[config.mk]
export PLATFORM = asap7
export DESIGN_NAME = fp16_keypad_entry_flat
export DESIGN_NICKNAME = d
export VERILOG_FILES = /design/src/rtl/fp16_entry_pkg.sv /design/src/rtl/fp16_keypad_entry_if.sv /design/src/rtl/seg7_hex_encoder.sv /design/src/rtl/fp16_keypad_entry.sv /design/src/flat_wrapper.sv
export SDC_FILE = /design/constraint.sdc
export NUM_CORES = 1
export LEC_CHECK = 0
export ABC_AREA = 0
export BUFFER_PORTS_ARGS = -buffer_cell BUFx2_ASAP7_75t_R
export CAP_MARGIN = 15
export CORE_MARGIN = 1
export CORE_UTILIZATION = 56
export CORNER = WC
export CTS_BUF_LIST = BUFx4_ASAP7_75t_R BUFx8_ASAP7_75t_R BUFx16f_ASAP7_75t_R
export CTS_CLUSTER_DIAMETER = 15
export DETAILED_ROUTE_END_ITERATION = 8
export PLACE_DENSITY_LB_ADDON = 0.15
export SLEW_MARGIN = 25
export SYNTH_ARGS = -nofsm -noshare
export SYNTH_HDL_FRONTEND = slang
export SYNTH_SLANG_ARGS = --single-unit
[constraint.sdc]
# times in ps, capacitances in fF
create_clock -name clk -period 695 [get_ports clk]
set_input_delay 139 -clock clk [delete_from_list [all_inputs] [get_ports clk]]
set_output_delay 139 -clock clk [all_outputs]
set_load 2 [all_outputs]
[src/rtl/fp16_entry_pkg.sv]
// fp16_entry_pkg: definitions shared by the FP16 keypad entry block.
//   state_e        - entry FSM states
//   KEY_CLEAR      - scan code of the CLEAR key (BACKSPACE when ENTRY_BACKSPACE_EN)
//   KEY_ENTER      - scan code of the ENTER key
//   BLANK_SEG      - active-low pattern for a dark digit
//   key_to_nibble  - scan code -> hex nibble for the digit keys
//   key_is_digit   - 1 for every code that carries a nibble
package fp16_entry_pkg;

  typedef enum logic [1:0] {
    ST_IDLE,
    ST_COLLECT,
    ST_FULL,
    ST_HOLD
  } state_e;

  localparam logic [3:0] KEY_CLEAR = 4'd12;
  localparam logic [3:0] KEY_ENTER = 4'd14;
  localparam logic [6:0] BLANK_SEG = 7'h7F;

  // 4x4 keypad: the first three columns of rows 0..2 are 1..9, the last
  // column is A..C, and the bottom row carries 0 and D.
  function automatic logic [3:0] key_to_nibble(input logic [3:0] code);
    logic [3:0] nib;
    case (code)
      4'd0:    nib = 4'h1;
      4'd1:    nib = 4'h2;
      4'd2:    nib = 4'h3;
      4'd3:    nib = 4'hA;
      4'd4:    nib = 4'h4;
      4'd5:    nib = 4'h5;
      4'd6:    nib = 4'h6;
      4'd7:    nib = 4'hB;
      4'd8:    nib = 4'h7;
      4'd9:    nib = 4'h8;
      4'd10:   nib = 4'h9;
      4'd11:   nib = 4'hC;
      4'd13:   nib = 4'h0;
      4'd15:   nib = 4'hD;
      default: nib = 4'h0;
    endcase
    return nib;
  endfunction

  function automatic logic key_is_digit(input logic [3:0] code);
    return (code != KEY_CLEAR) && (code != KEY_ENTER);
  endfunction

endpackage

[src/rtl/fp16_keypad_entry_if.sv]
// fp16_keypad_entry_if: key input and operand handshake of fp16_keypad_entry.
//   key_valid/key_code - keypad strobe and scan index (driven by master)
//   word_ready         - consumer accepts the held operand (driven by master)
//   word_valid/word    - assembled operand and its valid flag (driven by slave)
//   digit_count        - nibbles entered so far, 0..4 (driven by slave)
//   err                - one-cycle pulse for a rejected key (driven by slave)
interface fp16_keypad_entry_if;
  logic        key_valid;
  logic [3:0]  key_code;
  logic        word_ready;
  logic        word_valid;
  logic [15:0] word;
  logic [2:0]  digit_count;
  logic        err;

  modport master (
    output key_valid, key_code, word_ready,
    input  word_valid, word, digit_count, err
  );

  modport slave (
    input  key_valid, key_code, word_ready,
    output word_valid, word, digit_count, err
  );
endinterface

[src/rtl/seg7_hex_encoder.sv]
// seg7_hex_encoder: combinational hex nibble -> 7-segment pattern.
//   nibble - value to show (0..F, shown as 0-9 A b C d E F)
//   blank  - 1 forces the digit dark
//   seg    - active-low segments {g,f,e,d,c,b,a}
module seg7_hex_encoder
  import fp16_entry_pkg::*;
(
  input  logic [3:0] nibble,
  input  logic       blank,
  output logic [6:0] seg
);

  always_comb begin
    seg = BLANK_SEG;
    if (!blank) begin
      case (nibble)
        4'h0: seg = 7'h40;
        4'h1: seg = 7'h79;
        4'h2: seg = 7'h24;
        4'h3: seg = 7'h30;
        4'h4: seg = 7'h19;
        4'h5: seg = 7'h12;
        4'h6: seg = 7'h02;
        4'h7: seg = 7'h78;
        4'h8: seg = 7'h00;
        4'h9: seg = 7'h10;
        4'hA: seg = 7'h08;
        4'hB: seg = 7'h03;
        4'hC: seg = 7'h46;
        4'hD: seg = 7'h21;
        4'hE: seg = 7'h06;
        4'hF: seg = 7'h0E;
        default: seg = BLANK_SEG;
      endcase
    end
  end

endmodule

[src/rtl/fp16_keypad_entry.sv]
// fp16_keypad_entry: assembles a 16-bit FP16 operand from hex keypad presses
// and hands it to the adder's operand latch with a valid/ready handshake.
//   clk, reset  - clock and synchronous active-high reset
//   bus (slave) - key_valid/key_code in, word_ready in,
//                 word_valid/word/digit_count/err out
//   hex3..hex0  - registered active-low segment outputs, hex3 = top nibble
// Build option: define ENTRY_BACKSPACE_EN to turn code 12 from CLEAR into
// BACKSPACE (drop the last nibble).
module fp16_keypad_entry
  import fp16_entry_pkg::*;
(
  input  logic                      clk,
  input  logic                      reset,
  fp16_keypad_entry_if.slave        bus,
  output logic [6:0]                hex3,
  output logic [6:0]                hex2,
  output logic [6:0]                hex1,
  output logic [6:0]                hex0
);

  state_e      state_q, state_d;
  logic [15:0] word_q, word_d;
  logic [2:0]  count_q, count_d;
  logic        word_valid_q, word_valid_d;
  logic        err_q, err_d;
  logic [6:0]  hex_q [4];
  logic [6:0]  hex_d [4];

  logic [3:0]  key_nib;
  logic        key_digit;

  assign key_nib   = key_to_nibble(bus.key_code);
  assign key_digit = key_is_digit(bus.key_code);

  always_comb begin
    state_d      = state_q;
    word_d       = word_q;
    count_d      = count_q;
    word_valid_d = word_valid_q;
    err_d        = 1'b0;
    case (state_q)
      ST_IDLE: begin
        // ENTER/CLEAR with nothing entered are silently ignored.
        if (bus.key_valid && key_digit) begin
          word_d  = {12'h000, key_nib};
          count_d = 3'd1;
          state_d = ST_COLLECT;
        end
      end
      ST_COLLECT, ST_FULL: begin
        if (bus.key_valid) begin
          if (bus.key_code == KEY_ENTER) begin
            state_d      = ST_HOLD;
            word_valid_d = 1'b1;
          end else if (bus.key_code == KEY_CLEAR) begin
`ifdef ENTRY_BACKSPACE_EN
            word_d  = word_q >> 4;
            count_d = count_q - 3'd1;
            state_d = (count_q == 3'd1) ? ST_IDLE : ST_COLLECT;
`else
            word_d  = 16'h0000;
            count_d = 3'd0;
            state_d = ST_IDLE;
`endif
          end else if (state_q == ST_FULL) begin
            err_d = 1'b1;
          end else begin
            word_d  = {word_q[11:0], key_nib};
            count_d = count_q + 3'd1;
            if (count_q == 3'd3) state_d = ST_FULL;
          end
        end
      end
      ST_HOLD: begin
        // Keys are never accepted here, even on the handshake edge.
        err_d = bus.key_valid;
        if (bus.word_ready) begin
          state_d      = ST_IDLE;
          word_d       = 16'h0000;
          count_d      = 3'd0;
          word_valid_d = 1'b0;
        end
      end
      default: state_d = ST_IDLE;
    endcase
  end

  // Digit N is lit only once N+1 nibbles exist; the encoders look at the
  // current word so the registered display trails it by one cycle.
  for (genvar gi = 0; gi < 4; gi++) begin : g_digit
    seg7_hex_encoder u_enc (
      .nibble (word_q[gi*4 +: 4]),
      .blank  (count_q <= 3'(gi)),
      .seg    (hex_d[gi])
    );
  end

  always_ff @(posedge clk) begin
    if (reset) begin
      state_q      <= ST_IDLE;
      word_q       <= 16'h0000;
      count_q      <= 3'd0;
      word_valid_q <= 1'b0;
      err_q        <= 1'b0;
      for (int i = 0; i < 4; i++) hex_q[i] <= BLANK_SEG;
    end else begin
      state_q      <= state_d;
      word_q       <= word_d;
      count_q      <= count_d;
      word_valid_q <= word_valid_d;
      err_q        <= err_d;
      for (int i = 0; i < 4; i++) hex_q[i] <= hex_d[i];
    end
  end

  assign bus.word        = word_q;
  assign bus.word_valid  = word_valid_q;
  assign bus.digit_count = count_q;
  assign bus.err         = err_q;
  assign hex0 = hex_q[0];
  assign hex1 = hex_q[1];
  assign hex2 = hex_q[2];
  assign hex3 = hex_q[3];

endmodule

[src/flat_wrapper.sv]
// flat-port wrapper written by rule: the top's interface ports become plain ports
module fp16_keypad_entry_flat import fp16_entry_pkg::*;
  (clk, reset, hex3, hex2, hex1, hex0, bus_key_valid, bus_key_code, bus_word_ready, bus_word_valid, bus_word, bus_digit_count, bus_err);
  fp16_keypad_entry_if bus_i ();
  input  logic clk;
  input  logic reset;
  output logic [6:0] hex3;
  output logic [6:0] hex2;
  output logic [6:0] hex1;
  output logic [6:0] hex0;
  input wire logic [$bits(bus_i.key_valid)-1:0] bus_key_valid;
  input wire logic [$bits(bus_i.key_code)-1:0] bus_key_code;
  input wire logic [$bits(bus_i.word_ready)-1:0] bus_word_ready;
  output wire logic [$bits(bus_i.word_valid)-1:0] bus_word_valid;
  output wire logic [$bits(bus_i.word)-1:0] bus_word;
  output wire logic [$bits(bus_i.digit_count)-1:0] bus_digit_count;
  output wire logic [$bits(bus_i.err)-1:0] bus_err;
  assign bus_i.key_valid = bus_key_valid;
  assign bus_i.key_code = bus_key_code;
  assign bus_i.word_ready = bus_word_ready;
  assign bus_word_valid = bus_i.word_valid;
  assign bus_word = bus_i.word;
  assign bus_digit_count = bus_i.digit_count;
  assign bus_err = bus_i.err;
  fp16_keypad_entry u_core (.clk(clk), .reset(reset), .bus(bus_i), .hex3(hex3), .hex2(hex2), .hex1(hex1), .hex0(hex0));
endmodule
==> results of run 1 <==
## synthesized netlist by cell type (all sizes together) (2+ instances only)
master / number / share of area, %
DFFHQN: 79 / 40
INV: 75 / 6.4
NAND2: 38 / 5.8
AO21: 37 / 5.7
BUF: 33 / 5.0
OR3: 19 / 3.0
AND4: 18 / 3.4
OA21: 18 / 3.2
OA211: 15 / 3.1
AND2: 13 / 2.0
OR4: 11 / 2.1
AND3: 9 / 1.4
NOR2: 9 / 1.4
AO22: 7 / 1.6
AOI21: 7 / 1.4
AOI211: 5 / 1.5
AOI221: 5 / 1.8
AO211: 4 / 1.6
AO32: 4 / 0.81
OR2: 4 / 0.61
XNOR2: 4 / 1.1
AND5: 3 / 0.61
AO31: 3 / 1.2
OA22: 3 / 0.76
AOI22: 2 / 0.51
MAJ: 2 / 0.46
NAND3: 2 / 0.79
NOR3: 2 / 0.56
OAI21: 2 / 0.41
OR5: 2 / 0.43
## worst max-delay path, cell delays in order (launching register included)
cell,delay (ps)
DFFHQNx1,148
INVx1,55
AND2x2,51
AOI22x1,83
BUFx2,65
AND2x2,40
OA21x2,53
INVx3,30
OA211x2,52
OR3x2,50
## kinds of logic after synthesis
logic type | count (synthesis) | synth area share [%]
simple gates | 130 | 22.0
buf+inv | 108 | 11.4
compound gates | 115 | 24.5
flops | 79 | 40.2
fa+ha+maj | 2 | 0.458
xor+xnor | 5 | 1.43
## power by group through the flow
stage               Sequential, W  Combinational (W)   Clock, W
detailed placement       0.000172           0.000185          0
finish                   0.000167           0.000185  0.0000662
floorplan                0.000167           0.000170          0
global placement         0.000172           0.000184          0
CTS                      0.000167           0.000185  0.0000672
global route             0.000169           0.000195  0.0000706
## metrics by stage
stage                     std cells  total power [W]  area (µm²)  utilization [%]
after global placement          550         0.000356        61.7             61.5
final                           565         0.000419        63.4             63.2
after CTS                       565         0.000420        63.4             63.2
after global routing            565         0.000434        63.4             63.2
after detailed placement        550         0.000357        61.7             61.5
after floorplan                 439         0.000337        57.3                -
## path summary, 6_finish.rpt
kind	from	end	slack [ps]
max reg2reg	u_core.state_q[1]$_SDFFE_PP0P_	register	60
max	u_core.state_q[1]$_SDFFE_PP0P_	register	60
min reg2reg	register	u_core.hex_q[1][3]$_SDFF_PP1_	62
min	register	u_core.hex_q[1][3]$_SDFF_PP1_	62
## layout make-up
type | instances | share of cell area [%]
well taps | 74 | 3.41
clock inverters | 3 | 0.276
inverters | 75 | 5.75
flip-flops and latches | 79 | 36.4
repair buffers | 70 | 8.08
clock buffers | 12 | 2.39
multi-input cells | 252 | 43.7
## layer usage
layer  part of all wire [%]  wire length (µm)
M2                       39               365
M6                        0                 0
M3                       50               461
M7                        0                 0
M5                      3.3                31
M4                      7.6                71
==> metrics, run 1 <==
CTS H-Tree Depth 3; syn avg cell area 0.130 µm²; clk root buf BUFx4; placement row count 37; Peak Freq 1580 MHz; Mapped Area 57.3 µm²; HP Class reg2reg; post-synth cell types 50; YS warnings 1; first-pass GRT wire length 1.57 mm; Crit path arrival time 723 ps; clk buf depth 2; max_cap viols 0; Crit Path Category reg2reg; clock latency on the worst-skew pair 92 ps; RSZ-0062 raised after global routing no; #FFs+latches synth 79; Fin Setup TNS 0 ps; Period Utilization, post-route 91.3%; Gate Count Post-Synth 439; hold-critical path depth 1; Critical Path RT 783 ps; vias per cell 6.78; Place WS 21.8 ps; Initial Util 57.1%; total inserted antenna cells 0; Main synth FF type DFFHQNx1; final wirelength 930 µm; Post-CTS Setup Inserts 0; CTS tree done; M2 GRT Util 17.7%; multi-input logic area 27.7 µm²; Leak Pwr 778 nW; Setup WS post-layout 60.4 ps; vias in the first global route 3565; DR pass1 iterations 3; Flop pwr share 39.9%; Slew headroom 45.8%; routing usage on M4 2.92%; overall routing resource usage 8.07%; dpl hpwl 704 µm; peak supply drop 0.00257 V; internal power 0.000270 W; DR iter-0 viols 103; Psw 0.000148 W; Setup violations, final 0; Die Area 147 µm²; Fillers 545; share of cells above drive strength 1 38.3%; M3 GRT Util 15.9%; Crit. End Element register; clk slew on worst S/H paths 34 ps; ys async rst share 0%; busiest grt layer M2; Clock Skews 5.40 ps; pwr dens 6610 mW/mm²; die height 12.1 µm; drc violations 0; Horiz. Die Dim 12.1 µm; routed vias 3829; Worst Hold Slack 62.4 ps; Area Overhead vs Synth 10.7%; sequential share of the synthesized area 40.2%; CP Max Fanout 16; hold_buf cts 0; area occupied by registers 23.0 µm²; Core ar. 100 µm²; CTS Sinks 79; input/output buffers 56; Tmin final 635 ps; fin nets 495; Final Hold Vio Count 0; largest net degree at the start of global routing 24; drt wl/cell 1.65 µm; post-CTS sizing 0; switching fraction of total power 35.4%; grt total ovfl 0; clock share of power 15.8%; num ports 57; CTS buffer count 9; most common cell after layout, fill and taps aside DFFHQNx1; status finished, final reports clean; Worst Reg-to-Reg Cells 9; most frequent cells in the layout 79 x DFFHQNx1, 69 x BUFx2, 60 x INVx1; Logic pwr share 44.3%; startpoint types register; GPL Wtd Cong 0.544; post-synth net total 447; Antenna Nets Post-Route 0; Worst-Margin Slew 173 ps; Slew Limit Fails 0
No activity file was read; power rests on OpenSTA's default activity.
==> inputs of run 2 (changes only) <==
--- a/config.mk
+++ b/config.mk
@@ -8,6 +8,7 @@
 export ABC_AREA = 0
 export BUFFER_PORTS_ARGS = -buffer_cell BUFx2_ASAP7_75t_R
 export CAP_MARGIN = 15
+export CORE_ASPECT_RATIO = 0.9
 export CORE_MARGIN = 1
 export CORE_UTILIZATION = 56
 export CORNER = WC
==> run 2 against run 1 <==
Die area about the same. Utilization up 0.48 points. Combinational power hardly changed. Largest power group unchanged.
==> metrics, run 2 (same netlist as run 1, synthesis figures left out) <==
internal power 0.000262 W (-3.0%); M4 wire len 76 µm (+7.0%); Worst Reg-to-Reg Cells 9 (unchanged); most frequent cells in the layout 79 x DFFHQNx1, 67 x BUFx2, 60 x INVx1; routed vias 3796 (-0.86%); Die Area 147 µm² (about the same); die height 11.6 µm (-4.3%); Fillers 566 (+3.9%); CP Max Fanout 23 (+7); reg2reg start u_core.state_q[1]$_SDFFE_PP0P_; DR pass1 iterations 4 (+1); Critical Path RT 767 ps (-16 ps); num ports 57 (unchanged); drt wl/cell 1.66 µm (+1.1%); max_cap viols 0 (unchanged); RSZ-0062 raised after global routing no; GPL Wtd Cong 0.533 (-1.9%); Area Overhead vs Synth 11.2%; CTS Sinks 79 (unchanged); clk slew on worst S/H paths 40 ps (+5 ps); Core ar. 100 µm² (-0.32%); Hold EP u_core.hex_q[2][0]$_SDFF_PP1_; share of cells above drive strength 1 38.4% (+0.13 points); Tmin final 615 ps (-19.4 ps); HP Class reg2reg; Initial Util 57.2% (+0.18 points); largest net degree at the start of global routing 24 (unchanged); most common cell after layout, fill and taps aside DFFHQNx1; switching fraction of total power 37.2% (+1.9 points); grt total ovfl 0 (unchanged); clock share of power 15.2% (-0.6 points); clk buf depth 2 (unchanged); M3 wire len 444 µm (-3.7%); CTS tree done; fin nets 495 (unchanged); Core Util, Final 63.6% (+0.48 points); Psw 0.000156 W (+5.3%); M2 WL 384 µm (+5.2%); overall routing resource usage 7.91% (-0.15 points); Crit. End Element register; vias per cell 6.75 (-0.33%); clock latency on the worst-skew pair 93 ps (+2 ps); total inserted antenna cells 0 (unchanged); first-pass GRT wire length 1.55 mm (-1.0%); Crit path arrival time 688 ps (-35 ps); dpl hpwl 701 µm (-0.45%); Flop pwr share 39.8% (about the same); clk root buf BUFx4; final wirelength 935 µm (+0.54%); Setup violations, final 0 (unchanged); Slew headroom 47.4% (+1.5 points); Peak Freq 1630 MHz (+3.1%); Fin Setup TNS 0 ps (unchanged); Place WS 23.2 ps (+1.43 ps); vias in the first global route 3414 (-4.2%); Leak Pwr 777 nW (about the same); drc violations 0 (unchanged); Post-CTS Setup Inserts 0 (unchanged); peak supply drop 0.00238 V (-7.2%); Logic pwr share 45.0% (+0.7 points); Post-Layout Cell Count 562 (-0.53%); Crit Path Category reg2reg; Clock Skews 7.04 ps (+1.65 ps); CTS H-Tree Depth 3 (unchanged); Setup WS post-layout 79.7 ps (+19.4 ps); placement row count 35 (-5.4%); Period Utilization, post-route 88.5% (-2.8 points); status finished, final reports clean; placed cells 546 (-0.73%); Final Hold Vio Count 0 (unchanged); Pwr Total 0.000418 W (about the same); Slew Limit Fails 0 (unchanged); pwr dens 6570 mW/mm² (-0.50%); post-CTS sizing 0 (unchanged); hold_buf cts 0 (unchanged); DR iter-0 viols 179 (+74%); Antenna Nets Post-Route 0 (unchanged); input/output buffers 56 (unchanged); flop-to-flop setup slack 80 ps (+19 ps); Worst-Margin Slew 168 ps (-4.85 ps); Horiz. Die Dim 12.7 µm (+4.5%); CTS buffer count 9 (unchanged); startpoint types register; hold-critical path depth 1 (unchanged)
-- run 2: cell count changes in the layout (fill, tap and decap cells not counted), sizes merged --
cell     previous run  this run
BUF                82        79
CKINVDC             0         2
INV                78        80
-- run 2: layout make-up --
cell class / count / area (µm²) / area share, %
clock buffer: 9 / 0.919 / 1.44
clock inverter: 7 / 1.08 / 1.70
inverter: 75 / 3.65 / 5.73
multi-input combinational: 252 / 27.7 / 43.6
sequential: 79 / 23.0 / 36.2
tap: 70 / 2.04 / 3.21
timing repair buffer: 70 / 5.21 / 8.18
-- run 2: worst max-delay path, stage by stage, from the launching register on --
cell	delay [ps]
DFFHQNx1	127
INVx1	48
AND3x1	58
AOI211x1	22
BUFx3	56
NAND2x1	56
AOI211x1	100
BUFx2	64
INVx1	18
AO32x1	37
-- run 2: through the flow --
stage          hold WS (ps)  instance area, µm²
4_1_cts                62.3                63.6
2_1_floorplan          67.4                57.3
3_5_place_dp           67.8                61.6
6_report               62.9                63.6
5_1_grt                60.0                63.6
3_3_place_gp           67.3                61.6
-- run 2: worst max path at each step --
stage / from / to / cells after the start
floorplan: bus_key_code[1] / register / 10
global placement: bus_key_code[2] / register / 9
detailed placement: bus_key_code[2] / register / 9
CTS: u_core.state_q[1]$_SDFFE_PP0P_ / register / 9
global route: u_core.state_q[1]$_SDFFE_PP0P_ / register / 9
finish: u_core.state_q[1]$_SDFFE_PP0P_ / register / 9
-- run 2: per-layer routing --
layer	share of wire [%]	GRT usage (%)	up-vias
M1	-	-	1590
M6	0	0	0
M7	0	0	-
M2	41	18.9	1986
M4	8.1	2.59	36
M3	47	15.1	184
M5	3.1	2.13	0
-- run 2: power by group through the flow --
stage               combinational [W]   clock, W  sequential [W]
CTS                          0.000188  0.0000648        0.000166
floorplan                    0.000170          0        0.000167
detailed placement           0.000188          0        0.000171
global route                 0.000198  0.0000677        0.000168
finish                       0.000188  0.0000636        0.000166
global placement             0.000186          0        0.000171
==> inputs of run 3 (changes only) <==
--- a/config.mk
+++ b/config.mk
@@ -10,11 +10,12 @@
 export CAP_MARGIN = 15
 export CORE_ASPECT_RATIO = 0.9
 export CORE_MARGIN = 1
-export CORE_UTILIZATION = 56
+export CORE_UTILIZATION = 29
 export CORNER = WC
 export CTS_BUF_LIST = BUFx4_ASAP7_75t_R BUFx8_ASAP7_75t_R BUFx16f_ASAP7_75t_R
 export CTS_CLUSTER_DIAMETER = 15
 export DETAILED_ROUTE_END_ITERATION = 8
+export MAX_ROUTING_LAYER = M5
 export PLACE_DENSITY_LB_ADDON = 0.15
 export SLEW_MARGIN = 25
 export SYNTH_ARGS = -nofsm -noshare
==> run 3 against run 2 <==
Maximum frequency increased by 0.60%. Clock power decreased by 7.2%. Clock skew decreased by 0.65 ps. Sequential share of layout area decreased by 0.24 points. Flip-flop and latch count unchanged. Register-to-register slack improved by 4 ps. Combinational power about the same. Count of clock-buffer cells in the layout increased by 1. Total power decreased by 1.0%. Critical path depth unchanged. Largest power group unchanged.
==> metrics, run 3 (same netlist as run 1, synthesis figures left out) <==
internal power 0.000260 W (-0.74%); flop-to-flop setup slack 83 ps (+4 ps); crit-path max cell delay 100 ps (-28 ps); CTS Sinks 79 (unchanged); Area Overhead vs Synth 11.9%; peak supply drop 0.00119 V (-50%); fin nets 495 (unchanged); Crit. End Element register; Crit path arrival time 685 ps (-2 ps); Peak Freq 1640 MHz (+0.60%); CP Max Fanout 19 (-17%); Antenna Nets Post-Route 0 (unchanged); GPL Wtd Cong 0.560 (+5.0%); Crit Path Category reg2reg; startpoint types register; most frequent cells in the layout 79 x DFFHQNx1, 68 x BUFx2, 60 x INVx1; most common cell after layout, fill and taps aside DFFHQNx1; Core Util, Final 32.8% (-31 points); Leak Pwr 771 nW (-0.84%); drc violations 0 (unchanged); HP Class reg2reg; overall routing resource usage 6.85% (-1.1 points); Clock Skews 6.39 ps (-0.648 ps); Logic pwr share 45.4% (+0.4 points); pwr dens 6460 mW/mm² (-1.7%); input/output buffers 56 (unchanged); CP startpoint u_core.state_q[1]$_SDFFE_PP0P_; Critical Path, Cell by Cell BUFx2 > NAND2x1 > OA211x2 > AO211x2 > OR4x2 > AO21x1 > INVx2 > AND4x2 > AO21x2; Buf/Inv on CP 2 (-2); Final Hold Vio Count 0 (unchanged); hold_buf cts 0 (unchanged); reg2reg start u_core.state_q[1]$_SDFFE_PP0P_; drt wl/cell 1.84 µm (+11%); share of cells above drive strength 1 38.4% (unchanged); CTS tree done; DR pass1 iterations 4 (unchanged); Worst Reg-to-Reg Cells 9 (unchanged); Post-CTS Setup Inserts 0 (unchanged); Worst Hold Slack 62.7 ps (-0.237 ps); CTS buffer count 9 (unchanged); Core ar. 195 µm² (+95%); placement row count 49 (+40%); grt total ovfl 0 (unchanged); Critical Path RT 768 ps (about the same); Fillers 941 (+66%); routed vias 3795 (-0.026%); Fin Setup TNS 0 ps (unchanged); num ports 57 (unchanged); max_cap viols 0 (unchanged); Worst path slowest cell DFFHQNx1; Tmin final 612 ps (-3.66 ps); Flop pwr share 40.3% (+0.5 points); dpl hpwl 828 µm (+18%); Period Utilization, post-route 88.0% (-0.53 points); total inserted antenna cells 0 (unchanged); Worst-Margin Slew 194 ps (+26.0 ps); Top Family by Delay on Critical Path compound AO/OA/AOI/OAI gates; Psw 0.000153 W (-1.5%); clk slew on worst S/H paths 38 ps (-2 ps); vias per cell 6.43 (-4.8%); largest net degree at the start of global routing 24 (unchanged); final wirelength 1.09 mm (+16%); vias in the first global route 3498 (+2.5%); clk root buf BUFx4; Slew Limit Fails 0 (unchanged); instance count on the critical path 9 (unchanged); switching fraction of total power 37.1% (-0.18 points); CTS H-Tree Depth 3 (unchanged); Initial Util 29.4% (-28 points); RSZ-0062 raised after global routing no; Horiz. Die Dim 16.8 µm (+33%); post-CTS sizing 0 (unchanged); Slew headroom 39.2% (-8.1 points); DR iter-0 viols 98 (-45%); clk buf depth 2 (unchanged); clock share of power 14.3% (-0.9 points); die height 15.3 µm (+32%); status finished, final reports clean; first-pass GRT wire length 1.72 mm (+11%); Die Area 258 µm² (+76%); clock latency on the worst-skew pair 94 ps (about the same); Pwr Total 0.000414 W (-1.0%); Setup violations, final 0 (unchanged)
[run 3: changes by cell type in the layout (fill, tap and decap cells not counted)]
cell,previous run,this run
BUFx6f,1,0
INVx2,11,14
BUFx5,0,1
BUFx3,2,1
CKINVDCx5p33,2,1
INVx6,3,1
BUFx4,9,10
INVx3,4,3
BUFx2,67,68
[run 3: worst min-delay path by stage]
| stage | start | endpoint | slack, ps | cells after the start |
|---|---|---|---|---|
| 6_report | register | u_core.hex_q[0][1]$_SDFF_PP1_ | 63 | 1 |
| 5_1_grt | bus_word_ready | u_core.bus.word_valid$_SDFFE_PP0P_ | 57 | 2 |
| 4_1_cts | bus_word_ready | u_core.bus.word_valid$_SDFFE_PP0P_ | 60 | 2 |
| 3_5_place_dp | register | u_core.hex_q[1][3]$_SDFF_PP1_ | 68 | 1 |
| 3_3_place_gp | register | u_core.hex_q[1][6]$_SDFF_PP1_ | 67 | 1 |
| 2_1_floorplan | register | u_core.hex_q[0][0]$_SDFF_PP1_ | 67 | 1 |
[run 3: area by class of cell]
| cell class | count | area (µm²) | area share, % |
|---|---|---|---|
| Clock inverter | 6 | 0.627 | 0.979 |
| Clock buffer | 10 | 1.02 | 1.59 |
| Tap cell | 98 | 2.86 | 4.46 |
| Timing Repair Buffer | 70 | 5.16 | 8.06 |
| Inverter | 75 | 3.65 | 5.69 |
| Multi-Input combinational cell | 252 | 27.7 | 43.3 |
| Sequential cell | 79 | 23.0 | 36.0 |
[run 3: through the flow]
| step | setup slack, ps | cell area (µm²) | instances |
|---|---|---|---|
| floorplan | 85.3 | 57.3 | 439 |
| global route | 59.7 | 64.1 | 590 |
| detailed placement | 15.1 | 62.4 | 574 |
| finish | 83.4 | 64.1 | 590 |
| CTS | 83.7 | 64.1 | 590 |
| global placement | 22.7 | 62.4 | 574 |
[run 3: power groups by stage]
| stage | sequential, W | combinational, W | clock (W) |
|---|---|---|---|
| CTS | 0.000167 | 0.000189 | 0.0000609 |
| global placement | 0.000172 | 0.000189 | 0 |
| global route | 0.000168 | 0.000198 | 0.0000642 |
| floorplan | 0.000167 | 0.000170 | 0 |
| detailed placement | 0.000172 | 0.000188 | 0 |
| finish | 0.000167 | 0.000188 | 0.0000590 |
[run 3: layer usage]
| metal | routed length (µm) | part of all wire [%] | track usage [%] |
|---|---|---|---|
| M7 | 0 | 0 | - |
| M6 | 0 | 0 | - |
| M5 | 48 | 4.4 | 2.42 |
| M4 | 50 | 4.6 | 1.13 |
| M3 | 517 | 48 | 10.1 |
| M2 | 469 | 43 | 12.0 |
